File: src/rtl/unified_mem_arbiter.sv
// unified_mem_arbiter
//
// Shares one single-port, fixed-latency memory between the instruction-fetch
// stage and the MEM-stage data access of the 4-stage MIPS pipeline. One
// requester is granted at a time. Its command is held on the memory port for
// WAIT_CYCLES cycles, and the read data comes back with a one-cycle
// acknowledge. The block also raises the stall signals that freeze the
// PC/IF-ID path or the whole pipeline while an access is outstanding.
//
// Optional feature macro: ARB_DATA_PRIORITY_EN
//   defined   : on a tie, data always wins (fixed priority).
//   undefined : on a tie, the requester that was not granted last wins
//               (round-robin). After reset the first tie goes to data.
//
// Parameters
//   ADDR_W       address width
//   DATA_W       data width
//   WAIT_CYCLES  memory latency in cycles, 1..15
//
// Ports
//   clk, rst_n                     clock, synchronous active-low reset
//   if_req/if_addr                 fetch request and address (held until if_ack)
//   if_rdata/if_ack                fetched word and one-cycle completion pulse
//   d_req/d_we/d_addr/d_wdata      data request (held until d_ack)
//   d_rdata/d_ack                  load data and one-cycle completion pulse
//   mem_en/mem_we/mem_addr/mem_wdata  registered memory command
//   mem_rdata                      memory read data, valid in last held cycle
//   stall_if                       freeze PC and IF/ID  (if_req & ~if_ack)
//   stall_all                      freeze whole pipeline (d_req & ~d_ack)
module unified_mem_arbiter #(
  parameter int ADDR_W      = 32,
  parameter int DATA_W      = 32,
  parameter int WAIT_CYCLES = 2
) (
  input  logic              clk,
  input  logic              rst_n,
  input  logic              if_req,
  input  logic [ADDR_W-1:0] if_addr,
  output logic [DATA_W-1:0] if_rdata,
  output logic              if_ack,
  input  logic              d_req,
  input  logic              d_we,
  input  logic [ADDR_W-1:0] d_addr,
  input  logic [DATA_W-1:0] d_wdata,
  output logic [DATA_W-1:0] d_rdata,
  output logic              d_ack,
  output logic              mem_en,
  output logic              mem_we,
  output logic [ADDR_W-1:0] mem_addr,
  output logic [DATA_W-1:0] mem_wdata,
  input  logic [DATA_W-1:0] mem_rdata,
  output logic              stall_if,
  output logic              stall_all
);

  typedef enum logic [1:0] {
    IDLE    = 2'd0,
    IF_BUSY = 2'd1,
    D_BUSY  = 2'd2,
    RESP    = 2'd3
  } state_t;

  // Counter is loaded so that it reaches zero in the last held command cycle.
  localparam logic [3:0] CNT_INIT = 4'(WAIT_CYCLES - 1);

  localparam logic GRANT_IF = 1'b0;
  localparam logic GRANT_D  = 1'b1;

  state_t     state;
  state_t     state_nxt;
  logic [3:0] cnt;
  logic       last_grant;
  logic       grant_if;
  logic       grant_d;
  logic       tie_to_d;

  // Stalls are the only combinational outputs; they drop in the ack cycle.
  assign stall_if  = if_req & ~if_ack;
  assign stall_all = d_req & ~d_ack;

  always_ff @(posedge clk) begin
    if (!rst_n) begin
      state <= IDLE;
    end else begin
      state <= state_nxt;
    end
  end

  always_comb begin
    state_nxt = state;
    grant_if  = 1'b0;
    grant_d   = 1'b0;
`ifdef ARB_DATA_PRIORITY_EN
    tie_to_d  = 1'b1;
`else
    tie_to_d  = (last_grant == GRANT_IF);
`endif
    case (state)
      IDLE: begin
        if (d_req && (!if_req || tie_to_d)) begin
          grant_d   = 1'b1;
          state_nxt = D_BUSY;
        end else if (if_req) begin
          grant_if  = 1'b1;
          state_nxt = IF_BUSY;
        end
      end
      IF_BUSY, D_BUSY: begin
        if (cnt == 4'd0) begin
          state_nxt = RESP;
        end
      end
      RESP: begin
        // Requests are deliberately ignored here so a requester has one
        // cycle to drop its request after seeing the ack.
        state_nxt = IDLE;
      end
      default: begin
        state_nxt = IDLE;
      end
    endcase
  end

  always_ff @(posedge clk) begin
    if (!rst_n) begin
      mem_en     <= 1'b0;
      mem_we     <= 1'b0;
      mem_addr   <= '0;
      mem_wdata  <= '0;
      if_ack     <= 1'b0;
      d_ack      <= 1'b0;
      if_rdata   <= '0;
      d_rdata    <= '0;
      cnt        <= 4'd0;
      last_grant <= GRANT_IF;
    end else begin
      if_ack <= 1'b0;
      d_ack  <= 1'b0;
      case (state)
        IDLE: begin
          if (grant_d) begin
            mem_en     <= 1'b1;
            mem_we     <= d_we;
            mem_addr   <= d_addr;
            mem_wdata  <= d_wdata;
            cnt        <= CNT_INIT;
            last_grant <= GRANT_D;
          end else if (grant_if) begin
            mem_en     <= 1'b1;
            mem_we     <= 1'b0;
            mem_addr   <= if_addr;
            cnt        <= CNT_INIT;
            last_grant <= GRANT_IF;
          end
        end
        IF_BUSY: begin
          if (cnt == 4'd0) begin
            mem_en   <= 1'b0;
            if_rdata <= mem_rdata;
            if_ack   <= 1'b1;
          end else begin
            cnt <= cnt - 4'd1;
          end
        end
        D_BUSY: begin
          if (cnt == 4'd0) begin
            mem_en <= 1'b0;
            mem_we <= 1'b0;
            // A store leaves the previous load data visible.
            if (!mem_we) begin
              d_rdata <= mem_rdata;
            end
            d_ack <= 1'b1;
          end else begin
            cnt <= cnt - 4'd1;
          end
        end
        default: begin
        end
      endcase
    end
  end

endmodule

File: config.mk
export PLATFORM = asap7
export DESIGN_NAME = unified_mem_arbiter
export DESIGN_NICKNAME = d
export VERILOG_FILES = /design/src/rtl/unified_mem_arbiter.sv
export SDC_FILE = /design/constraint.sdc
export NUM_CORES = 1
export LEC_CHECK = 0
export BUFFER_PORTS_ARGS = -buffer_cell BUFx2_ASAP7_75t_R
export CAP_MARGIN = 20
export CORE_UTILIZATION = 54
export CORNER = TC
export CTS_CLUSTER_SIZE = 30
export DETAILED_ROUTE_END_ITERATION = 12
export PLACE_DENSITY_LB_ADDON = 0.25
export SLEW_MARGIN = 40
export SYNTH_ARGS = -nofsm -noshare
export SYNTH_HDL_FRONTEND = slang
export SYNTH_SLANG_ARGS = --single-unit
File: constraint.sdc
# times in ps, capacitances in fF
create_clock -name clk -period 510 [get_ports clk]
set_input_delay 102 -clock clk [delete_from_list [all_inputs] [get_ports clk]]
set_output_delay 102 -clock clk [all_outputs]
set_load 2 [all_outputs]
Yosys cells after proc, flatten, opt, wreduce, memory -nomap -nowiden
Index checks and enable logic that the tools add are counted.
W data, S select, Z words.

operators by class
  add/subtract/negate cells = 1
  equality and inequality tests = 8
  multiplexer cells = 24
  bitwise operators = 6
  reduce and logical (&&, ||, !) cells = 19

operator list
  kind                   count
  $mux W32               2
  $mux W1                12
  $mux W4                3
  $reduce_and A2 Y1      6
  $reduce_and A3 Y1      4
  $pmux W4 S2            1
  $mux W2                3
  $ne A3 B3 Y1 const B   2
  $pmux W2 S3            1
  $reduce_bool A2 Y1     3
  $eq A2 B2 Y1 const B   2
  $logic_not A4 Y1       1
  $ne A2 B2 Y1 const B   2
  $not A1 Y1             4
  $pmux W1 S2            2
  $sub A4 B1 Y4 const B  1
  $and A1 B1 Y1          2
  $eq A2 B1 Y1 const B   1
  $logic_not A2 Y1       1
  $ne A2 B1 Y1 const B   1
  $reduce_or A2 Y1       1
  $logic_and A1 B1 Y1    1
  $logic_not A1 Y1       1
  $logic_or A1 B1 Y1     1

storage, ports and cells
  bits in registers = 139
  input port bits = 133
  output and inout bits = 134
  word-level logic and storage cells = 69

Logic depth before layout (Yosys ltp)
Gate-level depths: netlist of the first run.

  depth after elaboration = 8
  depth in mapped cells = 7
  mapped depth without buffers = 4

Worst setup path after synthesis of the first run
OpenSTA, ideal clock, no wires.

  path kind = in2reg
  start = input port d_req
  end = register mem_we
  setup time = 21.1 ps
  arrival time = 233.0 ps
  setup slack = 255.9 ps
  stages on the path = 5
  buffers on the path = 1
  cell sequence = INVx1 > AO21x1 > BUFx2 > OA33x2 > NOR2x1

on the way
  cells in the longest elaborated chain, start to end = 5
  elaborated cells between the ends (all ways) = 9

ends and longest elaborated chain
  what                                                        line  RTL
  start, declared                                             41    input logic d_req,
  $logic_and A1 B1 Y1 *                                       100   if (d_req && (!if_req || tie_to_d)) begin
  $mux W1                                                     100
  $mux W1                                                     98    case (state)
  $ne A3 B3 Y1 (no line) or $mux W1 (tied branches)           --
  $reduce_and A3 Y1 (no line) or $pmux W1 S2 (tied branches)  --
  end signal, assigned                                        143   mem_we <= d_we;
  end, declared                                               48    output logic mem_we,

Every way passes the cells marked *; elsewhere a longest branch is shown, timed or not.
A chain may end at the register's enable or synchronous reset.

Worst setup path after layout of the first run
  start = register state[0]
  end = register d_rdata[7]

on the way
  cells in the longest elaborated chain, start to end = 2

ends and longest elaborated chain
  what                         line  RTL
  start, declared              69    state_t state;
  start signal, assigned       85    state <= state_nxt;
  $eq A2 B2 Y1                 139   case (state)
  $reduce_and A3 Y1 (no line)  --
  end signal, assigned         171   d_rdata <= mem_rdata;
  end, declared                45    output logic [DATA_W-1:0] d_rdata,

Every way passes these cells.

==> results of run 1 <==
[kinds of logic (layout without fill, tap and decap cells)]
group                     count (synthesis)  count (layout)  share of synthesized area
buffers and inverters                   188             449                     0.1318
and+or+nand+nor                         187             187                     0.1925
AOI/OAI and AO/OA                       150             150                     0.2030
DFF                                     139             139                     0.4708
xor gates and xnor gates                  1               1                   0.001863
[synthesized netlist by cell type]
library cell | number | area share
AO21x1_ASAP7_75t_R | 8 | 0.0081
DFFHQNx1_ASAP7_75t_R | 139 | 0.47
AO32x1_ASAP7_75t_R | 31 | 0.042
AND3x1_ASAP7_75t_R | 3 | 0.0030
OR4x1_ASAP7_75t_R | 1 | 0.0012
BUFx2_ASAP7_75t_R | 24 | 0.020
BUFx3_ASAP7_75t_R | 9 | 0.0091
NAND3x1_ASAP7_75t_R | 1 | 0.0019
AO211x2_ASAP7_75t_R | 1 | 0.0027
AOI211x1_ASAP7_75t_R | 2 | 0.0041
OA211x2_ASAP7_75t_R | 98 | 0.13
OA33x2_ASAP7_75t_R | 1 | 0.0017
BUFx6f_ASAP7_75t_R | 7 | 0.012
INVx1_ASAP7_75t_R | 142 | 0.072
OA21x2_ASAP7_75t_R | 5 | 0.0059
OAI22x1_ASAP7_75t_R | 1 | 0.0017
AOI21x1_ASAP7_75t_R | 3 | 0.0041
OR5x1_ASAP7_75t_R | 1 | 0.0014
OR3x1_ASAP7_75t_R | 4 | 0.0041
BUFx12f_ASAP7_75t_R | 6 | 0.018
NAND2x2_ASAP7_75t_R | 1 | 0.0017
NAND2x1_ASAP7_75t_R | 66 | 0.067
AND2x2_ASAP7_75t_R | 5 | 0.0051
OR2x2_ASAP7_75t_R | 95 | 0.097
NOR2x1_ASAP7_75t_R | 7 | 0.0071
AND4x1_ASAP7_75t_R | 3 | 0.0036
XNOR2x2_ASAP7_75t_R | 1 | 0.0019
[power by group]
group / total (W) / internal (W) / switching (W) / leakage (nW)
clock: 0.000379 / 0.000251 / 0.000128 / 9.52
combinational: 0.000444 / 0.000220 / 0.000224 / 63.7
sequential: 0.000512 / 0.000465 / 0.0000465 / 31.1
[layout make-up]
cell class	instances	area share
sequential	139	0.3655
tap	92	0.02419
multi-input combinational	338	0.3087
inverter	142	0.05600
clock inverter	4	0.002892
clock buffer	28	0.05456
timing repair buffer	275	0.1882
[stage by stage]
stage	util	total power, W
final	0.7097	0.001335
after floorplan	-	0.0008681
after CTS	0.7041	0.001336
after detailed placement	0.6634	0.0009623
after global placement	0.6633	0.0009555
after global routing	0.7097	0.001373
[critical path: stages (launching register included)]
cell and delay (ps):
DFFHQNx1_ASAP7_75t_R 78, INVx1_ASAP7_75t_R 27, OR5x1_ASAP7_75t_R 101, BUFx6f_ASAP7_75t_R 60
NAND2x1_ASAP7_75t_R 23, OA211x2_ASAP7_75t_R 29
[sequential cells by signal, indices dropped and copies added (netlist names)]
name	count
mem_we	1
d_ack	1
if_ack	1
last_grant	1
state	2
mem_en	1
d_rdata	32
if_rdata	32
mem_addr	32
mem_wdata	32
cnt	4
[cell usage in the layout (no fill, tap or decap), types with 2 or more instances in the layout]
cell                  instances
BUFx2_ASAP7_75t_R           268
INVx1_ASAP7_75t_R           142
DFFHQNx1_ASAP7_75t_R        139
OA211x2_ASAP7_75t_R          98
OR2x2_ASAP7_75t_R            95
NAND2x1_ASAP7_75t_R          66
AO32x1_ASAP7_75t_R           31
BUFx10_ASAP7_75t_R           23
NOR2x1_ASAP7_75t_R            7
AO21x1_ASAP7_75t_R            7
AND2x2_ASAP7_75t_R            5
OA21x2_ASAP7_75t_R            5
OR3x1_ASAP7_75t_R             4
AND4x1_ASAP7_75t_R            3
AND3x1_ASAP7_75t_R            3
AOI21x1_ASAP7_75t_R           3
INVx3_ASAP7_75t_R             3
BUFx24_ASAP7_75t_R            3
BUFx3_ASAP7_75t_R             3
AOI211x1_ASAP7_75t_R          2
BUFx4f_ASAP7_75t_R            2
BUFx16f_ASAP7_75t_R           2
[worst paths after layout]
check | startpoint | slack (ps) | cells past startpoint | end
worst max-delay path | state[0]$_SDFFE_PN0P_ | 159 | 5 | d_rdata[7]$_SDFFE_PN0P_
worst min-delay path | mem_rdata[19] | 51 | 2 | d_rdata[19]$_SDFFE_PN0P_
worst min register to register | mem_addr[8]$_SDFFE_PN0P_ | 64 | 2 | mem_addr[8]$_SDFFE_PN0P_
worst max register to register | state[0]$_SDFFE_PN0P_ | 159 | 5 | d_rdata[7]$_SDFFE_PN0P_
[layer usage]
layer  part of all wire  global-route usage  routed length [um]
M2                 0.33              0.2114                 637
M3                 0.45              0.2042                 883
M4                 0.13             0.05714                 253
M5                0.088             0.05838                 171
M6                    0                   0                   0
M7                    0                   0                   0
==> impl_results.rst, run 1 <==
.. list-table::
   :header-rows: 1

   * - Metric
     - Value
   * - Run status
     - finished clean
   * - Crit end category
     - flop
   * - Post-synthesis net count
     - 798
   * - Share of cells above drive strength 1
     - 0.5562
   * - Total of flip-flops plus latches after synthesis
     - 139
   * - Root buf cell
     - BUFx4_ASAP7_75t_R
   * - TNS Setup
     - 0 ps
   * - Post-route clock period utilization
     - 0.6889
   * - Syn Std Cell Area
     - 86.10 um^2
   * - Core Rows
     - 46
   * - Minimum setup slack in the final design
     - 158.7 ps
   * - Resized Gates After CTS
     - 0
   * - Class of the worst hold path
     - input port to flop
   * - Fin crit period
     - 351.4 ps
   * - RSZ-0062 raised after global routing
     - false
   * - DIE AREA
     - 213.9 um^2
   * - Netlist cell types
     - 27
   * - TritonCTS clock tree
     - done
   * - Power density normalized to cell area
     - 12040 nW/um^2
   * - Count of input and output buffers
     - 266
   * - Width of the die
     - 14.63 um
   * - Combined area of the multi-input logic cells
     - 34.23 um^2
   * - Floorplan core area
     - 156.3 um^2
   * - Initial standard-cell utilization of the core
     - 0.5509
   * - Largest buffer count on any clock path
     - 2
   * - Yosys warnings
     - 1
   * - Type of element launching the critical path
     - flop
   * - DRC errors left
     - 0
   * - Seq/Total Area, Yosys
     - 0.4708
   * - Wire length of the first global-routing pass
     - 2974 um
   * - Total setup violations reported at the end of the flow
     - 0
   * - H-tree Lvls
     - 4
   * - Number of buffers created by CTS
     - 17
   * - Pin count of the biggest net entering global routing
     - 105
   * - Required time worst endpoint
     - 578 ps
   * - Antenna Diode Count
     - 0
   * - Highest net fanout along the worst path
     - 48
   * - Worst slack at placement
     - 143.0 ps
   * - Average detailed-routed wire length per instance
     - 1.912 um
   * - Number of clock sinks seen by CTS
     - 139
   * - Post-placement cell count
     - 982
   * - Final hold viol count
     - 0
   * - Post-Place Cell Area
     - 103.7 um^2
   * - Vias per cell
     - 6.659
   * - Worst VDD drop
     - 0.003719 V
   * - Global route total overflow
     - 0
   * - Worst clock skew
     - 4.948 ps
   * - Number of iterations in the first detailed-routing pass
     - 4
   * - Final count of pins violating max slew
     - 0
   * - Static Leak
     - 104.4 nW
   * - Setup Buffers After CTS
     - 0
   * - Fill cell total of the finished layout
     - 800
   * - Hold-fix buffer count after cts
     - 0
   * - Fmax achieved
     - 2.846 GHz
   * - Initial detailed-routing violation count
     - 160
   * - Cell count after synthesis
     - 665
   * - Total wire length after detailed routing
     - 1946 um
   * - Worst-case hold slack
     - 51.14 ps
   * - Io pins
     - 267
   * - Number of global-route vias before repair
     - 6547
   * - Die H
     - 14.63 um
   * - Global placer's final weighted congestion
     - 0.5735
   * - Least-Margin Pin Slew
     - 154.9 ps
   * - Vias after detailed routing
     - 6779
   * - Worst skew pair latency
     - 82 ps
   * - Max-cap check violation count
     - 0
   * - Arrival time worst endpoint
     - 420 ps
   * - Antenna viol nets, final
     - 0
   * - Final Non-Filler Cells
     - 1018
   * - Overall global routing resource usage
     - 0.1074
   * - CTS clock-pin slew for the worst setup and hold paths
     - 16 ps
   * - Worst slew margin relative to its limit
     - 0.5160
   * - Final Instance Area
     - 110.9 um^2
   * - Area used by sequential logic in the layout
     - 40.53 um^2
   * - Number of nets in the finished design
     - 1046
   * - Area added between synthesis and finish
     - 28.82%
   * - Worst Path Class, Setup
     - flop to flop
   * - Post-detailed-placement half-perimeter wirelength
     - 1436 um
   * - Synthesized area per cell
     - 0.1295 um^2
No activity file was read; power rests on OpenSTA's default activity.
==> run 2: changes to the inputs <==
--- a/config.mk
+++ b/config.mk
@@ -7,7 +7,7 @@
 export LEC_CHECK = 0
 export BUFFER_PORTS_ARGS = -buffer_cell BUFx2_ASAP7_75t_R
 export CAP_MARGIN = 20
-export CORE_UTILIZATION = 54
+export CORE_UTILIZATION = 45
 export CORNER = TC
 export CTS_CLUSTER_SIZE = 30
 export DETAILED_ROUTE_END_ITERATION = 12
==> constraint.sdc (replaced) <==
# times in ps, capacitances in fF
create_clock -name clk -period 300 [get_ports clk]
set_input_delay 60 -clock clk [delete_from_list [all_inputs] [get_ports clk]]
set_output_delay 60 -clock clk [all_outputs]
set_load 2 [all_outputs]
==> impl_results.rst, run 2 (synthesis results as in run 1) <==
.. list-table::
   :header-rows: 1

   * - Metric
     - Value
   * - Share of cells above drive strength 1
     - 0.5575 (+0.001310)
   * - Area added between synthesis and finish
     - 29.87%
   * - Least-Margin Pin Slew
     - 114.2 ps (-40.65 ps)
   * - Cell-internal power
     - 0.001439 W (+54%)
   * - DRC errors left
     - 0 (unchanged)
   * - Max-cap check violation count
     - 0 (unchanged)
   * - Antenna Diode Count
     - 0 (unchanged)
   * - TritonCTS clock tree
     - done
   * - Worst-case hold slack
     - 6.113 ps (-45.03 ps)
   * - Initial detailed-routing violation count
     - 146 (-8.8%)
   * - Pin count of the biggest net entering global routing
     - 71 (-32%)
   * - Routed length on M2
     - 689 um (+8.2%)
   * - Setup Buffers After CTS
     - 0 (unchanged)
   * - Wire length of the first global-routing pass
     - 2968 um (-0.20%)
   * - Power density normalized to cell area
     - 19400 nW/um^2 (+61%)
   * - Resized Gates After CTS
     - 0 (unchanged)
   * - Fin crit period
     - 286.4 ps (-64.98 ps)
   * - Worst clock skew
     - 5.908 ps (+0.9598 ps)
   * - Run status
     - finished clean
   * - Width of the die
     - 15.83 um (+8.2%)
   * - Overall global routing resource usage
     - 0.09235 (-0.01503)
   * - CTS clock-pin slew for the worst setup and hold paths
     - 19 ps (+3 ps)
   * - Clock share of power
     - 0.251 (-0.033)
   * - Total wire length after detailed routing
     - 1929 um (-0.87%)
   * - Switching Share
     - 0.3365 (+0.03800)
   * - RSZ-0062 raised after global routing
     - false
   * - Overall power after layout
     - 0.002169 W (+62%)
   * - Worst skew pair latency
     - 85 ps (+2 ps)
   * - Number of global-route vias before repair
     - 6168 (-5.8%)
   * - Total setup violations reported at the end of the flow
     - 0 (unchanged)
   * - Largest buffer count on any clock path
     - 2 (unchanged)
   * - Sum of M3 wire segment lengths after detailed routing
     - 798 um (-9.6%)
   * - Root buf cell
     - BUFx4_ASAP7_75t_R
   * - Worst Path Class, Setup
     - flop to flop
   * - Worst VDD drop
     - 0.005669 V (+52%)
   * - Vias after detailed routing
     - 6568 (-3.1%)
   * - Core Rows
     - 50 (+8.7%)
   * - Critical path, cell by cell
     - NAND2x2, AOI211x1, BUFx10, OR2x2, AO32x1
   * - Count of input and output buffers
     - 266 (unchanged)
   * - Largest incremental delay on the critical path
     - 82 ps (-19 ps)
   * - Most common library cell in the layout ignoring fill and taps
     - BUFx2_ASAP7_75t_R
   * - Arrival time worst endpoint
     - 364 ps (-56 ps)
   * - Final hold viol count
     - 0 (unchanged)
   * - Floorplan core area
     - 185.9 um^2 (+19%)
   * - Worst slew margin relative to its limit
     - 0.6431 (+0.1270)
   * - DIE AREA
     - 250.6 um^2 (+17%)
   * - TNS Setup
     - 0 ps (unchanged)
   * - Sequential share of power
     - 0.398 (+0.014)
   * - Global route total overflow
     - 0 (unchanged)
   * - Required time worst endpoint
     - 377 ps (-201 ps)
   * - Global placer's final weighted congestion
     - 0.5569 (-2.9%)
   * - Antenna viol nets, final
     - 0 (unchanged)
   * - Type of element launching the critical path
     - flop
   * - Post-detailed-placement half-perimeter wirelength
     - 1393 um (-3.0%)
   * - Static Leak
     - 102.5 nW (-1.8%)
   * - Number of nets in the finished design
     - 1051 (+0.48%)
   * - Initial standard-cell utilization of the core
     - 0.4631 (-0.08781)
   * - Class of the worst hold path
     - input port to flop
   * - Number of clock sinks seen by CTS
     - 139 (unchanged)
   * - Fraction of power consumed by combinational cells
     - 0.351 (+0.019)
   * - Io pins
     - 267 (unchanged)
   * - Number of buffers created by CTS
     - 17 (unchanged)
   * - Fmax achieved
     - 3.492 GHz (+23%)
   * - Routed wl M4
     - 280 um (+11%)
   * - Hold-fix buffer count after cts
     - 0 (unchanged)
   * - Average detailed-routed wire length per instance
     - 1.871 um (-2.1%)
   * - Utilization after layout
     - 0.6015 (-0.1083)
   * - Vias per cell
     - 6.371 (-4.3%)
   * - Highest net fanout along the worst path
     - 65 (+35%)
   * - Switching power summed over all nets
     - 0.0007299 W (+83%)
   * - Slowest stage cell, crit path
     - DFFHQNx1_ASAP7_75t_R
   * - Final count of pins violating max slew
     - 0 (unchanged)
   * - Crit end category
     - flop
   * - Commonest cells after routing, fill and taps aside
     - 266 x BUFx2_ASAP7_75t_R, 142 x INVx1_ASAP7_75t_R, 139 x DFFHQNx1_ASAP7_75t_R
   * - H-tree Lvls
     - 4 (unchanged)
   * - Post-route clock period utilization
     - 0.9546 (+0.2656)
   * - Die H
     - 15.83 um (+8.2%)
   * - Number of iterations in the first detailed-routing pass
     - 4 (unchanged)
## run 2: power groups by stage
stage	Sequential, W	Combinational [W]	Clock [W]
floorplan	0.000877	0.000599	0
global placement	0.000885	0.000758	0
detailed placement	0.000884	0.000762	0
CTS	0.000864	0.000766	0.000552
global route	0.000870	0.000802	0.000570
finish	0.000863	0.000761	0.000544
## run 2: through the flow
step | area (um^2) | std cells | worst slack [ps]
floorplan | 86.09 | 665 | 46.15
global placement | 105.0 | 999 | 37.53
detailed placement | 105.0 | 999 | 32.89
CTS | 111.8 | 1031 | 30.70
global route | 111.8 | 1031 | 15.64
finish | 111.8 | 1031 | 13.63
## run 2: per-layer routing
layer,up-vias,track usage,share of wire
M5,2,0.04610,0.083
M4,167,0.06790,0.15
M1,2660,-,-
M7,-,0,0
M6,0,0,0
M2,3295,0.1891,0.36
M3,444,0.1575,0.41
## run 2: cell type report
type / instances / area [um^2]
Fill cell: 1009 / 74.08
Sequential cell: 139 / 40.53
Multi-Input combinational cell: 338 / 34.22
Timing Repair Buffer: 280 / 21.08
Inverter: 142 / 6.211
Clock inverter: 15 / 3.485
Clock buffer: 17 / 3.368
Tap cell: 100 / 2.916
## run 2: path summary, 6_finish.rpt
| kind | slack [ps] | startpoint | to | depth (start not counted) |
|---|---|---|---|---|
| worst max-delay path | 14 | state[1]$_SDFFE_PN0P_ | mem_addr[3]$_SDFFE_PN0P_ | 5 |
| worst min-delay path | 6 | mem_rdata[28] | d_rdata[28]$_SDFFE_PN0P_ | 2 |
| worst max register to register | 14 | state[1]$_SDFFE_PN0P_ | mem_addr[3]$_SDFFE_PN0P_ | 5 |
| worst min register to register | 63 | mem_addr[22]$_SDFFE_PN0P_ | mem_addr[22]$_SDFFE_PN0P_ | 2 |
## run 2: worst max-delay path, delay by kind of cell, from the launching register on
family	cells	cell delay (ps)
AND/OR/NAND/NOR	2	83
buffers and inverters	1	35
flip-flops	1	82
AO/OA/AOI/OAI	2	50
